**config.mk**
```make
export PLATFORM = asap7
export DESIGN_NAME = pak_rv_fetch_unit
export DESIGN_NICKNAME = d
export VERILOG_FILES = /design/src/rtl/pak_rv_pkg.sv /design/src/rtl/pak_rv_fetch_fifo.sv /design/src/rtl/pak_rv_fetch_unit.sv
export SDC_FILE = /design/constraint.sdc
export NUM_CORES = 1
export LEC_CHECK = 0
export BUFFER_PORTS_ARGS = -buffer_cell BUFx2_ASAP7_75t_R
export CAP_MARGIN = 20
export CORE_UTILIZATION = 62
export CORNER = TC
export CTS_CLUSTER_DIAMETER = 10
export CTS_CLUSTER_SIZE = 20
export DETAILED_ROUTE_END_ITERATION = 8
export GPL_ROUTABILITY_DRIVEN = 0
export PLACE_DENSITY = 0.83
export RECOVER_POWER = 100
export SLEW_MARGIN = 20
export SYNTH_ARGS = -nofsm -noshare
export SYNTH_HDL_FRONTEND = slang
export SYNTH_HIERARCHICAL = 1
export SYNTH_MINIMUM_KEEP_SIZE = 0
export SYNTH_SLANG_ARGS = --single-unit
```
**constraint.sdc**
```tcl
# times in ps, capacitances in fF
create_clock -name clk -period 380 [get_ports clk]
set_input_delay 38 -clock clk [delete_from_list [all_inputs] [get_ports clk]]
set_output_delay 38 -clock clk [all_outputs]
set_load 1 [all_outputs]
```
**src/rtl/pak_rv_pkg.sv**
```systemverilog
// Shared types for the pak-rv fetch path: the buffered fetch entry and counter sizing.
package pak_rv_pkg;

    localparam int unsigned INSTR_BYTES = 4;
    localparam int unsigned XLEN        = 32;

    typedef struct packed {
        logic [XLEN-1:0] pc;
        logic [XLEN-1:0] instr;
    } fetch_entry_t;

    // Counters must hold the value FIFO_DEPTH itself, hence the extra bit.
    function automatic int unsigned fetch_cnt_w(input int unsigned depth);
        return $clog2(depth) + 1;
    endfunction

endpackage

```
**src/rtl/pak_rv_fetch_fifo.sv**
```systemverilog
// Prefetch FIFO of fetch_entry_t; DEPTH must be a power of 2. Flush beats push/pop.
module pak_rv_fetch_fifo
    import pak_rv_pkg::*;
#(
    parameter int unsigned DEPTH = 4,
    localparam int unsigned CW = fetch_cnt_w(DEPTH),
    localparam int unsigned AW = $clog2(DEPTH)
) (
    input  logic          clk,
    input  logic          rst,
    input  logic          push,
    input  logic          pop,
    input  logic          flush,
    input  fetch_entry_t  wdata,
    output fetch_entry_t  rdata,
    output logic          full,
    output logic          empty,
    output logic [CW-1:0] count
);

    fetch_entry_t  mem [DEPTH];
    logic [AW-1:0] rd_ptr;
    logic [AW-1:0] wr_ptr;

    always_ff @(posedge clk) begin
        if (rst || flush) begin
            rd_ptr <= '0;
            wr_ptr <= '0;
            count  <= '0;
        end else begin
            if (push) wr_ptr <= wr_ptr + 1'b1;
            if (pop)  rd_ptr <= rd_ptr + 1'b1;
            count <= count + CW'(push) - CW'(pop);
        end
    end

    always_ff @(posedge clk) begin
        if (push && !flush && !rst) mem[wr_ptr] <= wdata;
    end

    assign rdata = mem[rd_ptr];
    assign full  = (count == CW'(DEPTH));
    assign empty = (count == '0);

endmodule

```
**src/rtl/pak_rv_fetch_unit.sv**
```systemverilog
// Decoupled fetch front end: credit-limited imem requests, PC-tagged prefetch FIFO, redirect/flush.
// Optional FETCH_PERF_EN adds perf_fetched / perf_flushed counters. DATA_WIDTH up to 32.
module pak_rv_fetch_unit
    import pak_rv_pkg::*;
#(
    parameter int unsigned DATA_WIDTH    = 32,
    parameter int unsigned IMEM_SZ_IN_KB = 1,
    parameter int unsigned RESET_PC      = 0,
    parameter int unsigned FIFO_DEPTH    = 4,
    localparam int unsigned PC_SIZE = $clog2(IMEM_SZ_IN_KB * 1024)
) (
    input  logic                  clk,
    input  logic                  rst,
    output logic                  imem_req_valid,
    input  logic                  imem_req_ready,
    output logic [PC_SIZE-1:0]    imem_req_addr,
    input  logic                  imem_rsp_valid,
    input  logic [DATA_WIDTH-1:0] imem_rsp_data,
    input  logic                  redirect_valid,
    input  logic [PC_SIZE-1:0]    redirect_pc,
    output logic                  if_valid,
    input  logic                  if_ready,
    output logic [DATA_WIDTH-1:0] if_instr,
    output logic [PC_SIZE-1:0]    if_pc
`ifdef FETCH_PERF_EN
    ,
    output logic [31:0]           perf_fetched,
    output logic [31:0]           perf_flushed
`endif
);

    localparam int unsigned CW = fetch_cnt_w(FIFO_DEPTH);

    logic [PC_SIZE-1:0] fetch_pc;
    logic [PC_SIZE-1:0] rsp_pc;
    logic [PC_SIZE-1:0] redirect_base;
    logic [CW-1:0]      outstanding;
    logic [CW-1:0]      outstanding_after;
    logic [CW-1:0]      drop_cnt;
    logic [CW-1:0]      count;
    logic               req_fire;
    logic               push;
    logic               pop;
    logic               fifo_full;
    logic               fifo_empty;
    fetch_entry_t       push_entry;
    fetch_entry_t       head;
    logic               unused_redirect_lsb;

    assign redirect_base       = {redirect_pc[PC_SIZE-1:2], 2'b00};
    assign unused_redirect_lsb = ^redirect_pc[1:0];

    // In-flight plus buffered never exceeds the FIFO, so every response has a slot.
    assign imem_req_valid = !rst && !redirect_valid &&
                            (({1'b0, outstanding} + {1'b0, count}) < (CW + 1)'(FIFO_DEPTH));
    assign imem_req_addr  = fetch_pc;
    assign req_fire       = imem_req_valid && imem_req_ready;

    // A response landing in the redirect cycle belongs to the old path.
    assign push              = imem_rsp_valid && !redirect_valid && (drop_cnt == '0);
    assign outstanding_after = outstanding - CW'(imem_rsp_valid);

    assign if_valid = !rst && !fifo_empty && !redirect_valid;
    assign pop      = if_valid && if_ready;
    assign if_instr = head.instr[DATA_WIDTH-1:0];
    assign if_pc    = head.pc[PC_SIZE-1:0];

    assign push_entry.pc    = XLEN'(rsp_pc);
    assign push_entry.instr = XLEN'(imem_rsp_data);

    if (PC_SIZE < XLEN) begin : g_pc_pad
        logic unused_pc_hi;
        assign unused_pc_hi = ^head.pc[XLEN-1:PC_SIZE];
    end
    if (DATA_WIDTH < XLEN) begin : g_instr_pad
        logic unused_instr_hi;
        assign unused_instr_hi = ^head.instr[XLEN-1:DATA_WIDTH];
    end

    always_ff @(posedge clk) begin
        if (rst) begin
            fetch_pc    <= PC_SIZE'(RESET_PC);
            rsp_pc      <= PC_SIZE'(RESET_PC);
            outstanding <= '0;
            drop_cnt    <= '0;
        end else begin
            outstanding <= outstanding_after + CW'(req_fire);
            if (redirect_valid) begin
                fetch_pc <= redirect_base;
                rsp_pc   <= redirect_base;
                drop_cnt <= outstanding_after;
            end else begin
                if (req_fire) fetch_pc <= fetch_pc + PC_SIZE'(INSTR_BYTES);
                if (push)     rsp_pc   <= rsp_pc + PC_SIZE'(INSTR_BYTES);
                if (imem_rsp_valid && drop_cnt != '0) drop_cnt <= drop_cnt - 1'b1;
            end
        end
    end

    pak_rv_fetch_fifo #(
        .DEPTH (FIFO_DEPTH)
    ) u_fifo (
        .clk   (clk),
        .rst   (rst),
        .push  (push),
        .pop   (pop),
        .flush (redirect_valid),
        .wdata (push_entry),
        .rdata (head),
        .full  (fifo_full),
        .empty (fifo_empty),
        .count (count)
    );

`ifdef FETCH_PERF_EN
    // On redirect: buffered entries plus in-flight responses not already marked for drop.
    always_ff @(posedge clk) begin
        if (rst) begin
            perf_fetched <= '0;
            perf_flushed <= '0;
        end else begin
            if (pop) perf_fetched <= perf_fetched + 32'd1;
            if (redirect_valid) begin
                perf_flushed <= perf_flushed + 32'(count) + 32'(outstanding - drop_cnt);
            end
        end
    end
`endif

    always_ff @(posedge clk) begin
        if (!rst && imem_rsp_valid) begin
            assert (outstanding != '0 || drop_cnt != '0);
        end
        if (!rst && push && !pop) begin
            assert (!fifo_full);
        end
    end

endmodule

```
==> results of run 1 <==
## final timing paths
| check | start | endpoint | slack, ps |
|---|---|---|---|
| setup / recovery | register | if_instr[18] | 7 |
| hold / removal | redirect_pc[6] | rsp_pc[6] | 4 |
| setup reg to reg | drop_cnt[0] | u_fifo/mem[2][29] | 17 |
| hold reg to reg | u_fifo/rd_ptr[1] | register | 64 |
## registers in the layout (all words and copies together), names as in the netlist, named ones only
| name | cells |
|---|---|
| imem_req_addr | 8 |
| u_fifo/count | 3 |
| drop_cnt | 3 |
| u_fifo/rd_ptr | 2 |
| rsp_pc | 8 |
| u_fifo/wr_ptr | 2 |
| u_fifo/mem | 168 |
| outstanding | 3 |
## worst max-delay path: stages (launching register included)
cell	delay (ps)
DFFHQNx3	74
BUFx10	46
OA211x2	57
AO21x1	23
BUFx2	20
## stage by stage
step / setup slack [ps] / instances
5_1_grt: 2.972 / 1428
4_1_cts: 3.129 / 1426
6_report: 6.588 / 1428
3_3_place_gp: 11.76 / 1356
3_5_place_dp: 9.504 / 1356
2_1_floorplan: 54.41 / 1242
## metal layers
layer | track usage, % | vias to the layer above
M1 | - | 4312
M4 | 3.114 | 95
M3 | 24.53 | 837
M5 | 2.644 | 0
M2 | 27.33 | 5792
M7 | 0 | -
M6 | 0 | 0
## power breakdown
group / total, mW / leakage [nW] / switching [mW] / internal, mW
Combinational: 0.321 / 98.5 / 0.148 / 0.173
Clock: 0.480 / 7.46 / 0.229 / 0.251
Sequential: 0.755 / 44.3 / 0.0293 / 0.726
Total: 1.56 / 150 / 0.406 / 1.15
## area by class of cell
type                       instances  area share, %
tap                              112          2.058
clock inverter                     8         0.4685
tie                               10         0.2756
clock buffer                      22          2.774
multi-input combinational        697          43.60
sequential                       199          36.59
inverter                         206          5.677
timing repair buffer             174          8.561
## what timing repair did
action | in CTS | in global routing
setup endpoints to repair | 0 | 58
hold buffers | 40 | 2
resized for setup | 0 | 3
hold endpoints to repair | 103 | 2
==> qor.yml, run 1 <==
status: "finished clean"
critPathArrivalTime_ps: 335
slew_violations: 0
cts_buffer_depth: 2
vias: 11036
final_area_sq_um: 158.7
dr.pass1.iters: 4
holdWs_ps: 4.087
multi_input_area_sq_um: 69.20
cts.sinks: 199
wl_m2_microns: 1083
hold_path_class: "in2reg"
layout_min_cycle_time_ps: 373.4
fmax_mhz: 2678
fin_util_pct: 68.45
rr_worst_depth: 7
start_util_pct: 63.40
p_leak_nw: 150.3
cts_max_level: 4
worstSetupPathType: "reg2out"
portBuffers: 97
rows: 56
viasPerCell: 7.728
nNetsFinal: 1354
power_mw: 1.556
hold_depth: 4
die_h_microns: 17.40
rsz0062_at_grt: "no"
antenna_cells: 0
drt-initial-drc-count: 364
yosysWarnings: 33
io_pins: 102
layout_commonest_cell: "INVx1"
final_layout_size_suffix_gt1_share_pct: 29.33
antenna_left: 0
syn_avg_cell_area_sq_um: 0.1192
grt_overflow: 0
synth_area_sq_um: 147.0
dieArea_sq_um: 302.7
fin_skew_ps: 6.114
cts_root_buf: "BUFx4"
final_cell_mix: "INVx1 (206), DFFHQNx1 (197), AO21x1 (178), BUFx2 (149), OA21x2 (92)"
avgRoutedWirePerCell_microns: 2.093
syn_to_final_growth_pct: 7.964
core_area_sq_um: 231.9
slew_headroom_pct: 60.38
dpl-instance-area_sq_um: 150.7
crit_path_max_fanout: 88
wl_m3_microns: 1461
clock_latency_ps: 86
synth_cells: 1233
cts_tree: "done"
grt_pass1_wl_microns: 4767
tns_ps: 0
wl_m4_microns: 373
tightest_slew_ps: 126.8
grt_max_degree: 89
dp_hpwl_microns: 1843
finalSetupViolCount: 0
post-cts-setup-buffers: 0
cp.required_ps: 342
fin_crit_sh_pct: 98.27
endpoint_kind: "output pin"
nFillCells: 1214
hold_viol: 0
drt_wl_total_microns: 2989
drc: 0
seq_area_sq_um: 58.07
dieWidth_microns: 17.40
cts-buffers-inserted: 17
powerDensity_nw_per_um2: 9801
track_usage_pct: 11.86
cap_violations: 0
startpoint_type: "register"
vdd.ir_drop.worst_v: 0.003928
grt_pass1_vias: 10104
path_clk_slew_ps: 20
highest_layer: "M5"
Note: power is estimated with default switching activity, not from simulation.
==> inputs of run 2 (changes only) <==
--- a/config.mk
+++ b/config.mk
@@ -7,6 +7,7 @@
 export LEC_CHECK = 0
 export BUFFER_PORTS_ARGS = -buffer_cell BUFx2_ASAP7_75t_R
 export CAP_MARGIN = 20
+export CORE_MARGIN = 2
 export CORE_UTILIZATION = 62
 export CORNER = TC
 export CTS_CLUSTER_DIAMETER = 10
==> run 2 against run 1 <==
  * Clock power is 18% higher
  * Design area rose by 0.70%
  * Via count about the same
  * The flow now finishes with violations (negative setup slack)
  * Die area grew 24%
  * First-iteration DRC count decreased by 3.6%
  * Count of clock-buffer cells in the layout rose by 4
==> qor.yml, run 2 (synthesis results as in run 1) <==
status: "complete, but fails checks"
violations: "negative setup slack"
nNetsFinal: 1351
crit_cells: 4
dieArea_sq_um: 376.3
drc: 0
core_area_sq_um: 231.9
portBuffers: 97
rr_worst_depth: 7
dieWidth_microns: 19.40
critical_path_buf_inv_count: 2
final_cell_mix: "INVx1 (206), DFFHQNx1 (197), AO21x1 (178), BUFx2 (150), OA21x2 (92)"
dr.pass1.iters: 4
placedCellCount: 1351
final_area_sq_um: 159.8
die_h_microns: 19.40
tightest_slew_ps: 181.2
hold_viol: 0
avgRoutedWirePerCell_microns: 2.201
power_mw: 1.642
place_worst_setup_slack_ps: 9.732
largest_reg_flops: 168
seq_area_sq_um: 58.07
cts_buffer_depth: 2
crit_family: "compound AO/OA/AOI/OAI gates"
drt_wl_total_microns: 3141
dpl-instance-area_sq_um: 149.9
hold_path_class: "in2reg"
top_register: "u_fifo/mem"
cap_violations: 0
cts.sinks: 199
path_clk_slew_ps: 18
cpPeakStageDelay_ps: 72
nFillCells: 1188
endpoint_kind: "output pin"
cp.required_ps: 342
clock_latency_ps: 87
antenna_cells: 0
slew_headroom_pct: 43.38
fmax_mhz: 2527
dp_hpwl_microns: 1909
hold_depth: 4
multi_input_area_sq_um: 69.18
layout_min_cycle_time_ps: 395.7
rsz0062_at_grt: "yes"
grt_overflow: 0
slew_violations: 0
grt_pass1_vias: 10021
fin_util_pct: 68.93
p_leak_nw: 151.1
viasPerCell: 7.730
antenna_left: 0
critPathArrivalTime_ps: 358
hp-start: "imem_rsp_data[30]"
worstSetupPathType: "reg2out"
syn_to_final_growth_pct: 8.718
track_usage_pct: 9.799
regToRegStartpoint: "drop_cnt[1]"
rows: 56
grt_pass1_wl_microns: 4986
drt-initial-drc-count: 351
fin_skew_ps: 6.004
cts_root_buf: "BUFx4"
layout_commonest_cell: "INVx1"
cts_tree: "done"
powerDensity_nw_per_um2: 10270
io_pins: 102
startpoint_type: "register"
grt_max_degree: 91
cts_max_level: 4
cts-buffers-inserted: 17
start_util_pct: 63.40
vias: 11031
crit_path_max_fanout: 90
vdd.ir_drop.worst_v: 0.003930
final_cells: 1427
finalSetupViolCount: 13
layout_setup_ws_ps: -15.72
cpMaxStageDelayCell: "DFFHQNx3"
post-cts-setup-buffers: 0
fin_crit_sh_pct: 104.1
final_layout_size_suffix_gt1_share_pct: 29.20
crit_path_cell_trace: "BUFx10 -> OA211x2 -> AO21x1 -> BUFx2"
==> run 2: area by class of cell <==
| type | count | share of cell area, % |
|---|---|---|
| Clock buffer | 26 | 3.585 |
| Multi-Input combinational cell | 697 | 43.29 |
| Inverter | 206 | 5.638 |
| Timing Repair Buffer | 171 | 8.155 |
| Tie cell | 10 | 0.2737 |
| Sequential cell | 199 | 36.33 |
| Clock inverter | 6 | 0.6842 |
| Tap cell | 112 | 2.043 |
==> run 2: power breakdown <==
| part | switching [mW] | internal (mW) |
|---|---|---|
| Clock | 0.240 | 0.327 |
| Sequential | 0.0296 | 0.725 |
| Combinational | 0.149 | 0.171 |
| Total | 0.419 | 1.22 |
==> run 2: metrics by stage <==
stage | TNS (ps) | hold WS, ps
after floorplan | 0 | 42.75
after global placement | 0 | 63.75
after detailed placement | 0 | 64.56
after CTS | 0 | 0.05888
after global routing | -14.97 | 0.4431
final | -93.56 | 5.048
==> run 2: worst register-to-register path: stages (launching register included) <==
cell and delay (ps):
DFFHQNx1 67, AND3x1 42, AND3x1 44, INVx1 23, BUFx6f 38, OR4x1 57
BUFx2 52, AO21x1 36
==> run 2: path summary, 6_finish.rpt <==
kind / slack (ps) / endpoint
worst min-delay path: 5 / u_fifo/mem[0][30]
worst max-delay path: -16 / if_instr[23]
worst max register to register: 14 / u_fifo/mem[2][32]
worst min register to register: 65 / u_fifo/mem[0][16]
==> run 2: layer usage <==
layer,global-route usage [%],vias up,routed length [microns]
M4,2.601,76,396
M6,0,0,0
M5,1.951,0,65
M2,23.06,5824,1144
M3,19.84,823,1535
M1,-,4308,-
M7,0,-,0
==> run 2: what timing repair did <==
action                                  in CTS  in global routing
endpoints found under the hold margin      107                  3
gates resized for setup                      0                  1
endpoints found under the setup margin       0                 24
hold buffers                                41                  3
==> inputs of run 3 (changes only) <==
--- a/config.mk
+++ b/config.mk
@@ -16,6 +16,7 @@
 export GPL_ROUTABILITY_DRIVEN = 0
 export PLACE_DENSITY = 0.83
 export RECOVER_POWER = 100
+export REMOVE_ABC_BUFFERS = 1
 export SLEW_MARGIN = 20
 export SYNTH_ARGS = -nofsm -noshare
 export SYNTH_HDL_FRONTEND = slang
==> run 3 against run 2 <==
  * Final cell count barely moved
  * Critical path depth did not move
  * Via count is 0.41% higher
  * Critical path type unchanged
  * Register-to-register slack got worse by 5 ps
  * Sequential share of layout area shrank 0.050 points
  * Total power decreased by 0.75%
  * Combinational power is essentially flat
  * Sequential power about the same
  * Die area unchanged
  * The run still ends with negative setup slack unresolved
  * Design area is 0.16% higher
  * Worst hold slack got worse by 2.9 ps
  * Fmax is 0.73% lower
==> qor.yml, run 3 (synthesis results as in run 1) <==
p_leak_nw: 151.3
hold-path-endpoint: "imem_req_addr[5]"
crit_path_max_fanout: 66
p_clk_share_pct: 34.2
cts_buffer_depth: 2
antenna_cells: 0
fin_skew_ps: 7.290
dieWidth_microns: 19.40
syn_to_final_growth_pct: 8.896
cap_violations: 0
clock_latency_ps: 87
viasPerCell: 7.756
hold_depth: 3
cp.required_ps: 342
cts_tree: "done"
layout_setup_ws_ps: -18.63
dieArea_sq_um: 376.3
slew_headroom_pct: 37.52
r2r-end: "u_fifo/mem[3][18]"
avgRoutedWirePerCell_microns: 2.174
rr_worst_depth: 6
cts_root_buf: "BUFx4"
slew_violations: 0
hold_path_class: "in2reg"
sw_frac_of_total_pct: 26.20
fin_util_pct: 69.04
grt_pass1_vias: 9902
final_layout_size_suffix_gt1_share_pct: 29.33
p_comb_share_pct: 19.5
drt_wl_total_microns: 3105
nNetsFinal: 1352
grt_max_degree: 72
layout_min_cycle_time_ps: 398.6
finalSetupViolCount: 10
violations: "negative setup slack"
hold_viol: 0
vias: 11076
endpoint_kind: "output pin"
core_area_sq_um: 231.9
io_pins: 102
die_h_microns: 19.40
largest_reg_flops: 168
r2r_slack_ps: 8
tightest_slew_ps: 199.9
cts-buffers-inserted: 17
grt_overflow: 0
status: "complete, but fails checks"
place_worst_setup_slack_ps: 26.27
dp_hpwl_microns: 1866
critPathArrivalTime_ps: 361
p_int_mw: 1.202
grt_pass1_wl_microns: 4892
fin_crit_sh_pct: 104.9
drt-initial-drc-count: 339
track_usage_pct: 9.598
fmax_mhz: 2509
cts_max_level: 4
portBuffers: 97
antenna_left: 0
regToRegStartpoint: "drop_cnt[1]"
drc: 0
worstSetupPathType: "reg2out"
vdd.ir_drop.worst_v: 0.004312
hp-start: "rst"
layout_commonest_cell: "INVx1"
rsz0062_at_grt: "no"
start_util_pct: 63.40
rows: 56
top_register: "u_fifo/mem"
switching_power_mw: 0.4268
powerDensity_nw_per_um2: 10180
path_clk_slew_ps: 20
dpl-instance-area_sq_um: 150.3
p_seq_share_pct: 46.3
startpoint_type: "register"
holdWs_ps: 2.196
final_cell_mix: "INVx1 (206), DFFHQNx1 (196), AO21x1 (178), BUFx2 (146), OA21x2 (92)"
cts.sinks: 199
dr.pass1.iters: 4
final_area_sq_um: 160.1
==> run 3: worst max-delay path: stages (launching register included) <==
cell	delay (ps)
DFFHQNx3	76
BUFx8	44
OA211x2	65
AO21x1	23
BUFx2	20
==> run 3: cell type report <==
type / count / area (sq um)
inverters: 206 / 9.010
tie cells: 10 / 0.4374
fillers: 1192 / 71.79
well taps: 112 / 3.266
clock buffers: 23 / 5.205
clock inverters: 9 / 1.662
flip-flops and latches: 199 / 58.09
multi-input cells: 697 / 69.18
repair buffers: 172 / 13.24
==> run 3: power groups by stage <==
| stage | Clock [mW] | Combinational [mW] | Sequential, mW |
|---|---|---|---|
| final | 0.557 | 0.318 | 0.754 |
| after CTS | 0.554 | 0.320 | 0.755 |
| after floorplan | 0 | 0.214 | 0.778 |
| after global routing | 0.571 | 0.336 | 0.757 |
| after global placement | 0 | 0.308 | 0.778 |
| after detailed placement | 0 | 0.311 | 0.779 |
==> run 3: how the worst max path moves through the flow <==
stage                        end  slack [ps]
3_3_place_gp    u_fifo/mem[0][4]          31
6_report            if_instr[23]         -19
2_1_floorplan   u_fifo/mem[1][0]        -369
5_1_grt        u_fifo/mem[0][28]         0.8
4_1_cts              if_instr[3]          13
3_5_place_dp    u_fifo/mem[0][7]          26
==> run 3: routing by layer <==
layer / routed length [microns] / track usage (%)
M4: 423 / 2.519
M3: 1476 / 18.97
M7: 0 / 0
M2: 1142 / 23.12
M5: 63 / 1.962
M6: 0 / 0
==> run 3: repair_timing <==
item                                    in CTS  in global routing
hold buffers                                41                  1
endpoints found under the setup margin       0                 15
hold endpoints to repair                   106                  1
gates resized for setup                      0                  2
setup buffers                                0                  0
==> run 3: stage by stage <==
step | power (mW) | TNS (ps) | instances
final | 1.629 | -112.2 | 1428
after global routing | 1.664 | 0 | 1428
after CTS | 1.630 | 0 | 1427
after detailed placement | 1.090 | 0 | 1354
after global placement | 1.086 | 0 | 1354
after floorplan | 0.9918 | -53667 | 1112
